[src/rtl/regfile_sync_rw_if.sv]
// Register-file access bus: two registered read ports, one write port, scrub status.
// The master drives addresses, enables and write data; the slave returns read data and init_busy.
interface regfile_sync_rw_if #(
    parameter int unsigned DATA_W = 32,
    parameter int unsigned ADDR_W = 5
);
    logic              rd_en;
    logic [ADDR_W-1:0] ra1;
    logic [ADDR_W-1:0] ra2;
    logic [DATA_W-1:0] rdata1;
    logic [DATA_W-1:0] rdata2;
    logic              we;
    logic [ADDR_W-1:0] wa;
    logic [DATA_W-1:0] wdata;
    logic              init_busy;

    modport master (
        output rd_en, ra1, ra2, we, wa, wdata,
        input  rdata1, rdata2, init_busy
    );

    modport slave (
        input  rd_en, ra1, ra2, we, wa, wdata,
        output rdata1, rdata2, init_busy
    );
endinterface

[src/rtl/regfile_sync_rw.sv]
// Two-read/one-write register file with registered reads and a post-reset scrub FSM.
// Define REGFILE_BYPASS_EN for write-first forwarding; otherwise reads return the old contents.
module regfile_sync_rw #(
    parameter int unsigned DATA_W   = 32,
    parameter int unsigned ADDR_W   = 5,
    parameter int unsigned ZERO_REG = 1
) (
    input logic              clk,
    input logic              rst_n,
    regfile_sync_rw_if.slave bus
);
    localparam int unsigned DEPTH = 2 ** ADDR_W;

    typedef enum logic [0:0] {StInit, StRun} state_e;

    state_e            state_q, state_d;
    logic [ADDR_W-1:0] init_ptr_q, init_ptr_d;
    logic              init_busy;

    logic [DATA_W-1:0] rf [DEPTH];
    logic              arr_we;
    logic [ADDR_W-1:0] arr_wa;
    logic [DATA_W-1:0] arr_wd;
    logic              wr_ok;

    logic [DATA_W-1:0] rd1_word, rd2_word;
    logic [DATA_W-1:0] rdata1_q, rdata1_d, rdata2_q, rdata2_d;

    always_ff @(posedge clk) begin
        if (!rst_n) begin
            state_q    <= StInit;
            init_ptr_q <= '0;
        end else begin
            state_q    <= state_d;
            init_ptr_q <= init_ptr_d;
        end
    end

    always_comb begin
        state_d    = state_q;
        init_ptr_d = init_ptr_q;
        unique case (state_q)
            StInit: begin
                init_ptr_d = init_ptr_q + 1'b1;
                if (init_ptr_q == ADDR_W'(DEPTH - 1)) begin
                    state_d = StRun;
                end
            end
            StRun: begin
                state_d = StRun;
            end
        endcase
    end

    // A write to the hardwired zero entry is dropped entirely, including its forwarding.
    assign wr_ok = bus.we && !((ZERO_REG != 0) && (bus.wa == '0));

    always_comb begin
        init_busy = 1'b0;
        arr_we    = 1'b0;
        arr_wa    = bus.wa;
        arr_wd    = bus.wdata;
        unique case (state_q)
            StInit: begin
                init_busy = 1'b1;
                arr_we    = 1'b1;
                arr_wa    = init_ptr_q;
                arr_wd    = '0;
            end
            StRun: begin
                arr_we = wr_ok;
            end
        endcase
    end

    // No reset on the array itself so it can map onto RAM; the reset cycle leaves it untouched.
    always_ff @(posedge clk) begin
        if (rst_n && arr_we) begin
            rf[arr_wa] <= arr_wd;
        end
    end

    always_comb begin
        rd1_word = rf[bus.ra1];
        rd2_word = rf[bus.ra2];
`ifdef REGFILE_BYPASS_EN
        if (wr_ok && (bus.wa == bus.ra1)) begin
            rd1_word = bus.wdata;
        end
        if (wr_ok && (bus.wa == bus.ra2)) begin
            rd2_word = bus.wdata;
        end
`endif
        if ((ZERO_REG != 0) && (bus.ra1 == '0)) begin
            rd1_word = '0;
        end
        if ((ZERO_REG != 0) && (bus.ra2 == '0)) begin
            rd2_word = '0;
        end
    end

    always_comb begin
        rdata1_d = rdata1_q;
        rdata2_d = rdata2_q;
        if (bus.rd_en) begin
            if (state_q == StInit) begin
                rdata1_d = '0;
                rdata2_d = '0;
            end else begin
                rdata1_d = rd1_word;
                rdata2_d = rd2_word;
            end
        end
    end

    always_ff @(posedge clk) begin
        if (!rst_n) begin
            rdata1_q <= '0;
            rdata2_q <= '0;
        end else begin
            rdata1_q <= rdata1_d;
            rdata2_q <= rdata2_d;
        end
    end

    assign bus.rdata1    = rdata1_q;
    assign bus.rdata2    = rdata2_q;
    assign bus.init_busy = init_busy;
endmodule
[src/flat_wrapper.sv]
// flat-port wrapper written by rule: the top's interface ports become plain ports
module regfile_sync_rw_flat 
#(
    parameter int unsigned DATA_W   = 32,
    parameter int unsigned ADDR_W   = 5,
    parameter int unsigned ZERO_REG = 1
)
  (clk, rst_n, bus_rd_en, bus_ra1, bus_ra2, bus_we, bus_wa, bus_wdata, bus_rdata1, bus_rdata2, bus_init_busy);
  regfile_sync_rw_if #(.DATA_W(DATA_W), .ADDR_W(ADDR_W)) bus_i ();
  input logic clk;
  input logic rst_n;
  input wire logic [$bits(bus_i.rd_en)-1:0] bus_rd_en;
  input wire logic [$bits(bus_i.ra1)-1:0] bus_ra1;
  input wire logic [$bits(bus_i.ra2)-1:0] bus_ra2;
  input wire logic [$bits(bus_i.we)-1:0] bus_we;
  input wire logic [$bits(bus_i.wa)-1:0] bus_wa;
  input wire logic [$bits(bus_i.wdata)-1:0] bus_wdata;
  output wire logic [$bits(bus_i.rdata1)-1:0] bus_rdata1;
  output wire logic [$bits(bus_i.rdata2)-1:0] bus_rdata2;
  output wire logic [$bits(bus_i.init_busy)-1:0] bus_init_busy;
  assign bus_i.rd_en = bus_rd_en;
  assign bus_i.ra1 = bus_ra1;
  assign bus_i.ra2 = bus_ra2;
  assign bus_i.we = bus_we;
  assign bus_i.wa = bus_wa;
  assign bus_i.wdata = bus_wdata;
  assign bus_rdata1 = bus_i.rdata1;
  assign bus_rdata2 = bus_i.rdata2;
  assign bus_init_busy = bus_i.init_busy;
  regfile_sync_rw #(.DATA_W(DATA_W), .ADDR_W(ADDR_W), .ZERO_REG(ZERO_REG)) u_core (.clk(clk), .rst_n(rst_n), .bus(bus_i));
endmodule
[config.mk]
export PLATFORM = asap7
export DESIGN_NAME = regfile_sync_rw_flat
export DESIGN_NICKNAME = d
export VERILOG_FILES = /design/src/rtl/regfile_sync_rw_if.sv /design/src/rtl/regfile_sync_rw.sv /design/src/flat_wrapper.sv
export SDC_FILE = /design/constraint.sdc
export NUM_CORES = 1
export LEC_CHECK = 0
export ABC_AREA = 0
export BUFFER_PORTS_ARGS = -buffer_cell BUFx2_ASAP7_75t_R
export CORE_MARGIN = 1.2
export CORE_UTILIZATION = 30
export CORNER = TC
export CTS_CLUSTER_SIZE = 30
export DETAILED_ROUTE_END_ITERATION = 8
export PLACE_DENSITY = 0.43
export SETUP_SLACK_MARGIN = 15.0
export SYNTH_ARGS = -nofsm -noshare
export SYNTH_HDL_FRONTEND = slang
export SYNTH_SLANG_ARGS = --single-unit
[constraint.sdc]
# times in ps, capacitances in fF
create_clock -name clk -period 420 [get_ports clk]
set_input_delay 0 -clock clk [delete_from_list [all_inputs] [get_ports clk]]
set_output_delay 0 -clock clk [all_outputs]
set_load 2 [all_outputs]
==> metrics.log, run 1 <==
INFO  metric run_status = complete, no violations
INFO  metric placedCellCount = 7517
INFO  metric detailroute.via_count = about 69000
INFO  metric track_usage = 11.1%
INFO  metric layout-drive-gt1-share = 40.0%
INFO  metric netlist-cell-type-count = 35
INFO  metric worst_setup_path_end_kind = register
INFO  metric cellPowerDensity = about 8900 mW/mm^2
INFO  metric areaGrowthSynthToFinish = 4.49%
INFO  metric rsz0062_at_grt = true
INFO  metric hold_viol = 0
INFO  metric worstHoldStart = bus_wdata[28]
INFO  metric max_freq = 2.46 GHz
INFO  metric slew_headroom = 22.3%
INFO  metric instances_no_fill = approximately 7800
INFO  metric cts-htree-levels = 3
INFO  metric cp-start-kind = register
INFO  metric crit_type = reg -> reg
INFO  metric final.hold.worst_slack = between 20 and 25 ps
INFO  metric grt_start_max_net_pins = 81
INFO  metric layout_commonest_cell = NAND2x1_ASAP7_75t_R
INFO  metric fin_crit_sh = 96.7%
INFO  metric vias_per_cell = about 8.9
INFO  metric setup.reg_to_reg.worst_slack = around 14 ps
INFO  metric route.detailed.wl_per_inst = 4.06 um
INFO  metric clk-insertion-delay-late = about 100 ps
INFO  metric setup-tns-final = 0 ps
INFO  metric finalNetCount = 7162
INFO  metric synth-async-reset-ratio = 0%
INFO  metric min-delay-path-class = in -> reg
INFO  metric die_area = 0.00326 mm^2
INFO  metric dominantRegCellSynth = DFFHQNx1_ASAP7_75t_R
INFO  metric synthesis.yosys.warnings = 1
INFO  metric die_y = 57.1 um
INFO  metric worst_ep_arrival_time = 487 ps
INFO  metric placement_rows = 201
INFO  metric initial_core_util = 30.3%
INFO  metric cts-root-to-sink-buffers = 3
INFO  metric max_cap_viol = 0
INFO  metric finalWorstPathRequiredPeriod = between 400 and 500 ps
INFO  metric worstPathMaxFanout = 50
INFO  metric grt_pass1_wl = 42400 um
INFO  metric place.port_buffers = 115
INFO  metric detail_route.first_pass.iterations = 5
INFO  metric ff2ff_path_depth = 8
INFO  metric drt_iter0_markers = around 1500
INFO  metric cts_tree = built
INFO  metric core_box_area = 0.00296 mm^2
INFO  metric grt_pass1_vias = 56900
INFO  metric ant_nets = 0
INFO  metric worst_slew_pin_slew = about 250 ps
INFO  metric grt_overflow = 0
INFO  metric hold_end = u_core.rf[19][28]$_DFFE_PP_
INFO  metric place.gp.congestion = 0.571
INFO  metric timing.final.setup_violations = 0
INFO  metric count_of_inserted_antenna_diode_cells = 0
INFO  metric num_io_pins = approximately 120
INFO  metric synth.cell_area = 897 um^2
INFO  metric worst_ep_required_time = 501 ps
INFO  metric die_width = ~57 um
INFO  metric dpl_cell_area = 890 um^2
INFO  metric worst_r2r_startpoint = u_core.state_q$_SDFF_PN0_
INFO  metric clockRootBuffer = BUFx16f_ASAP7_75t_R
INFO  metric postSynthCellCount = ~7200
INFO  metric max-vdd-ir-drop = 0.00478 V
INFO  metric drc_errors = 0
INFO  metric leakage = 931 nW
INFO  metric final_area = 937 um^2
INFO  metric clock-sinks = ~1100
INFO  metric drv_slew = 0
INFO  metric worst_setup_hold_path_clk_slew = 21 ps
INFO  metric synth-seq-area-share = a little over a third
INFO  metric fin_worst_skew = 11.9 ps
INFO  metric cts_buffers = 70
INFO  metric yosys_register_bits = around 1100
INFO  metric rr_endpoint = u_core.rf[14][29]$_DFFE_PP_
INFO  metric post-dp-hpwl = 19600 um
INFO  metric synthesis.nets = 7294
INFO  metric total_power = 8.34 mW
INFO  metric worst_hold_path.num_cells = 5
INFO  metric finalWirelength = between 30000 and 40000 um
INFO  metric most-common-layout-cells = NAND2x1_ASAP7_75t_R (1613), DFFHQNx1_ASAP7_75t_R (1093), OA21x2_ASAP7_75t_R (1001), OA211x2_ASAP7_75t_R (715), INVx1_ASAP7_75t_R (449)
INFO  metric synth.avg_cell_area = 0.124 um^2
==> flip-flops by register name, indices dropped and copies added (netlist names) <==
signal / cells
u_core.bus.rdata2: 32
u_core.bus.rdata1: 32
u_core.rf: 1024
u_core.state_q: 1
u_core.init_ptr_q: 5
==> synthesized netlist by cell type (45+ instances only) <==
cell,count,share of area [%]
BUFx6f_ASAP7_75t_R,102,1.7
BUFx3_ASAP7_75t_R,171,1.7
AOI211x1_ASAP7_75t_R,117,2.3
AO32x1_ASAP7_75t_R,71,0.92
INVx1_ASAP7_75t_R,454,2.2
AND2x2_ASAP7_75t_R,297,2.9
OR4x1_ASAP7_75t_R,238,2.7
OA211x2_ASAP7_75t_R,715,9.3
BUFx2_ASAP7_75t_R,429,3.5
AND3x1_ASAP7_75t_R,45,0.44
NAND2x1_ASAP7_75t_R,1621,16
OR2x2_ASAP7_75t_R,165,1.6
DFFHQNx1_ASAP7_75t_R,1094,36
NOR2x1_ASAP7_75t_R,144,1.4
OA21x2_ASAP7_75t_R,1001,11
AO21x1_ASAP7_75t_R,386,3.8
==> cell type report <==
cell class	count	area (um^2)
fill	13900	2030
multi-input combinational	4962	492
sequential	1094	319
timing repair buffer	524	51.5
clock buffer	113	36.3
inverter	459	20.5
tap	605	17.6
clock inverter	5	0.394
==> layer usage <==
metal	part of all wire, %	vias to the layer above	track usage, %	wire length [um]
M1	-	24400	-	-
M2	43	40800	27.5	13600
M3	48	3817	22.7	15100
M4	7.7	295	2.22	2410
M5	1.3	6	1.28	424
M6	0.016	0	0	5
M7	0	-	0	0
==> critical path: stages, from the launching register on <==
cell and delay (ps):
DFFHQNx2_ASAP7_75t_R 77, BUFx3_ASAP7_75t_R 27, BUFx3_ASAP7_75t_R 17, AND3x1_ASAP7_75t_R 26, AOI21x1_ASAP7_75t_R 23, OR4x1_ASAP7_75t_R 52, BUFx10_ASAP7_75t_R 35, NAND2x2_ASAP7_75t_R 39
OA21x2_ASAP7_75t_R 27
==> kinds of logic (layout without fill, tap and decap cells) <==
group | after synthesis | count (layout) | synth area share [%]
AND/OR/NAND/NOR | 2580 | 2580 | 25.7
flip-flops | 1094 | 1094 | 35.6
AO/OA/AOI/OAI | 2380 | 2380 | 29.1
XOR/XNOR | 2 | 2 | 0.0358
buffers and inverters | 1187 | 1101 | 9.65
==> repair_timing <==
| action | CTS | global route |
|---|---|---|
| endpoints found under the hold margin | 986 | 0 |
| setup endpoints to repair | 0 | 408 |
| hold buffers | 118 | 0 |
| setup buffers | 0 | 9 |
| gates resized for setup | 0 | 15 |
==> where the power goes <==
group	internal, mW	switching, mW
Clock	1.90	1.20
Combinational	0.796	0.640
Sequential	3.54	0.267
Total	6.23	2.11
==> stage by stage <==
step / utilization, % / setup WS (ps)
4_1_cts: 31.6 / 15.6
3_3_place_gp: 30.0 / 19.8
2_1_floorplan: - / 94.1
5_1_grt: 31.6 / 8.31
6_report: 31.6 / 14.1
3_5_place_dp: 30.0 / 18.6
==> worst max-delay path by stage <==
stage | from | end | slack, ps | depth (start not counted)
finish | u_core.state_q$_SDFF_PN0_ | u_core.rf[14][29]$_DFFE_PP_ | 14 | 8
global route | u_core.state_q$_SDFF_PN0_ | u_core.rf[14][29]$_DFFE_PP_ | 8 | 8
CTS | u_core.state_q$_SDFF_PN0_ | u_core.rf[16][9]$_DFFE_PP_ | 16 | 7
detailed placement | u_core.state_q$_SDFF_PN0_ | u_core.rf[27][12]$_DFFE_PP_ | 19 | 7
global placement | u_core.state_q$_SDFF_PN0_ | u_core.rf[27][12]$_DFFE_PP_ | 20 | 7
floorplan | u_core.state_q$_SDFF_PN0_ | u_core.rf[10][18]$_DFFE_PP_ | 94 | 9
(Power assumes the default switching activity.)
==> run 2: changes to the inputs <==
--- a/config.mk
+++ b/config.mk
@@ -8,11 +8,11 @@
 export ABC_AREA = 0
 export BUFFER_PORTS_ARGS = -buffer_cell BUFx2_ASAP7_75t_R
 export CORE_MARGIN = 1.2
-export CORE_UTILIZATION = 30
+export CORE_UTILIZATION = 55
 export CORNER = TC
 export CTS_CLUSTER_SIZE = 30
 export DETAILED_ROUTE_END_ITERATION = 8
-export PLACE_DENSITY = 0.43
+export PLACE_DENSITY = 0.7
 export SETUP_SLACK_MARGIN = 15.0
 export SYNTH_ARGS = -nofsm -noshare
 export SYNTH_HDL_FRONTEND = slang
==> run 2 against run 1 <==
Net effect:
- first-iteration DRC count is 7.8% higher
- via count fell by 1.5%
- sequential power is essentially flat
- design area decreased by 2.8%
- combinational power decreased by 3%
- clock skew grew 3.9 ps
- utilization rose by 25 points
==> metrics.log, run 2 (synthesized netlist as in run 1, its figures left out) <==
INFO  metric placement_rows = 148 (-26%)
INFO  metric initial_core_util = 55.7% (+25 points)
INFO  metric worst_ep_required_time = 513 ps (+12 ps)
INFO  metric placedCellCount = 7208 (-4.1%)
INFO  metric grt_overflow = 0 (unchanged)
INFO  metric cellPowerDensity = 8310 mW/mm^2 (-6.7%)
INFO  metric min-delay-path-class = in -> reg
INFO  metric worst_ep_arrival_time = 485 ps (about the same)
INFO  metric rsz0062_at_grt = true
INFO  metric ant_nets = 0 (unchanged)
INFO  metric layout.core_utilization = 56.5% (+25 points)
INFO  metric largest_register = u_core.rf
INFO  metric layout_commonest_cell = NAND2x1_ASAP7_75t_R
INFO  metric max_cap_viol = 0 (unchanged)
INFO  metric die_width = 42.8 um (-25%)
INFO  metric grt_start_max_net_pins = 88 (+8.6%)
INFO  metric cp-start-kind = register
INFO  metric track_usage = 16.0% (+4.9 points)
INFO  metric post-dp-hpwl = 15100 um (-23%)
INFO  metric instances_no_fill = 7446 (-4.1%)
INFO  metric cts-htree-levels = 2 (-1)
INFO  metric place.gp.congestion = 0.587 (+2.9%)
INFO  metric timing.final.setup_violations = 0 (unchanged)
INFO  metric detail_route.first_pass.iterations = 4 (-1)
INFO  metric largest_reg_flops = 1024 (unchanged)
INFO  metric drv_slew = 0 (unchanged)
INFO  metric finalWirelength = 25600 um (-19%)
INFO  metric route.detailed.wl_per_inst = 3.44 um (-15%)
INFO  metric worst_slew_pin_slew = 210 ps (-39.1 ps)
INFO  metric max-vdd-ir-drop = 0.00561 V (+17%)
INFO  metric place.port_buffers = 115 (unchanged)
INFO  metric total_power = 7.56 mW (-9.3%)
INFO  metric worst_setup_hold_path_clk_slew = 18 ps (-3 ps)
INFO  metric setup.reg_to_reg.worst_slack = 27 ps (+13 ps)
INFO  metric clk-insertion-delay-late = 117 ps (+14 ps)
INFO  metric grt_pass1_vias = 57400 (+0.87%)
INFO  metric cts_buffers = 60 (-14%)
INFO  metric run_status = complete, no violations
INFO  metric routed-wl-m3 = 12300 um (-19%)
INFO  metric areaGrowthSynthToFinish = 1.52%
INFO  metric die_area = 0.00183 mm^2 (-44%)
INFO  metric fillers = 8370 (-40%)
INFO  metric hold_viol = 0 (unchanged)
INFO  metric finalWorstPathRequiredPeriod = 393 ps (-13.2 ps)
INFO  metric leakage = 894 nW (-3.9%)
INFO  metric most-common-layout-cells = NAND2x1_ASAP7_75t_R (1621), DFFHQNx1_ASAP7_75t_R (1094), OA21x2_ASAP7_75t_R (1001), OA211x2_ASAP7_75t_R (715), INVx1_ASAP7_75t_R (449)
INFO  metric grt_pass1_wl = 36200 um (-15%)
INFO  metric drc_errors = 0 (unchanged)
INFO  metric worst_setup_path_end_kind = register
INFO  metric slew_headroom = 34.5% (+12 points)
INFO  metric detailroute.via_count = 68300 (-1.5%)
INFO  metric count_of_inserted_antenna_diode_cells = 0 (unchanged)
INFO  metric layout-drive-gt1-share = 39.2% (-0.84 points)
INFO  metric fin_worst_skew = 15.8 ps (+3.93 ps)
INFO  metric drt_iter0_markers = 1670 (+7.8%)
INFO  metric crit_type = reg -> reg
INFO  metric worstPathMaxFanout = 22 (-56%)
INFO  metric wl_m4 = 3720 um (+54%)
INFO  metric dpl_cell_area = 875 um^2 (-1.7%)
INFO  metric die_y = 42.8 um (-25%)
INFO  metric vias_per_cell = 9.17 (+2.7%)
INFO  metric final_area = 910 um^2 (-2.8%)
INFO  metric core_box_area = 0.00161 mm^2 (-46%)
INFO  metric clock-sinks = 1094 (unchanged)
INFO  metric detail_route.wirelength.m2 = 9100 um (-33%)
INFO  metric clockRootBuffer = BUFx8_ASAP7_75t_R
INFO  metric finalNetCount = 7078 (-1.2%)
INFO  metric fin_crit_sh = 93.5% (-3.1 points)
INFO  metric cts-root-to-sink-buffers = 3 (unchanged)
INFO  metric max_freq = 2.55 GHz (+3.4%)
INFO  metric setup-tns-final = 0 ps (unchanged)
INFO  metric cts_tree = built
INFO  metric num_io_pins = 116 (unchanged)
run 2: cell types whose count changed in the layout (fill, tap and decap cells not counted), moves of 3 or more:
cell | previous run | this run
BUFx3_ASAP7_75t_R | 170 | 122
BUFx8_ASAP7_75t_R | 3 | 8
BUFx16f_ASAP7_75t_R | 9 | 56
BUFx24_ASAP7_75t_R | 67 | 7
BUFx6f_ASAP7_75t_R | 108 | 72
BUFx2_ASAP7_75t_R | 236 | 249
BUFx4f_ASAP7_75t_R | 18 | 13
NAND2x2_ASAP7_75t_R | 8 | 0
INVx3_ASAP7_75t_R | 7 | 11
BUFx10_ASAP7_75t_R | 24 | 21
NAND2x1_ASAP7_75t_R | 1613 | 1621
run 2: routing by layer:
| layer | track usage [%] | up-vias | share of wire, % |
|---|---|---|---|
| M1 | - | 24300 | - |
| M2 | 38.7 | 38200 | 36 |
| M3 | 32.9 | 5371 | 48 |
| M4 | 4.01 | 403 | 15 |
| M5 | 2.12 | 2 | 2.0 |
| M6 | 0 | 0 | 0 |
| M7 | 0 | - | 0 |
run 2: final cells by class:
cell class | instances | area, um^2 | share of cell area [%]
Multi-Input combinational cell | 4962 | 491 | 53.9
Sequential cell | 1094 | 319 | 35.0
Timing Repair Buffer | 450 | 42.7 | 4.69
Clock buffer | 99 | 24.9 | 2.74
Inverter | 459 | 20.5 | 2.25
Tap cell | 371 | 10.8 | 1.19
Clock inverter | 11 | 1.21 | 0.133
run 2: repair_timing:
action | CTS | global route
hold buffers | 128 | 0
setup buffers | 0 | 0
hold endpoints to repair | 1045 | 0
resized for setup | 0 | 0
endpoints found under the setup margin | 0 | 3
run 2: critical path, stage by stage (launching register included):
cell,delay (ps)
DFFHQNx1_ASAP7_75t_R,65
INVx3_ASAP7_75t_R,29
NAND2x1_ASAP7_75t_R,28
NAND2x1_ASAP7_75t_R,34
BUFx3_ASAP7_75t_R,35
OR4x1_ASAP7_75t_R,62
BUFx6f_ASAP7_75t_R,36
NAND2x1_ASAP7_75t_R,27
OA21x2_ASAP7_75t_R,25
run 2: path summary, 6_finish.rpt:
path                            cells past startpoint                 startpoint                   endpoint
worst max-delay path                                8  u_core.state_q$_SDFF_PN0_  u_core.rf[9][6]$_DFFE_PP_
worst min-delay path                                4               bus_wdata[4]  u_core.rf[1][4]$_DFFE_PP_
worst max register to register                      8  u_core.state_q$_SDFF_PN0_  u_core.rf[9][6]$_DFFE_PP_
worst min register to register                      1  u_core.rf[0][5]$_DFFE_PP_  u_core.rf[0][5]$_DFFE_PP_
run 2: metrics by stage:
stage,hold slack [ps],worst slack [ps]
2_1_floorplan,27.8,94.1
6_report,12.8,27.3
3_5_place_dp,54.4,37.3
4_1_cts,0.947,33.8
5_1_grt,3.62,13.3
3_3_place_gp,54.6,36.3
run 2: power breakdown:
group	total [mW]	switching, mW	internal [mW]
Sequential	3.79	0.265	3.53
Combinational	1.39	0.608	0.785
Clock	2.38	1.13	1.24
Total	7.56	2.00	5.56
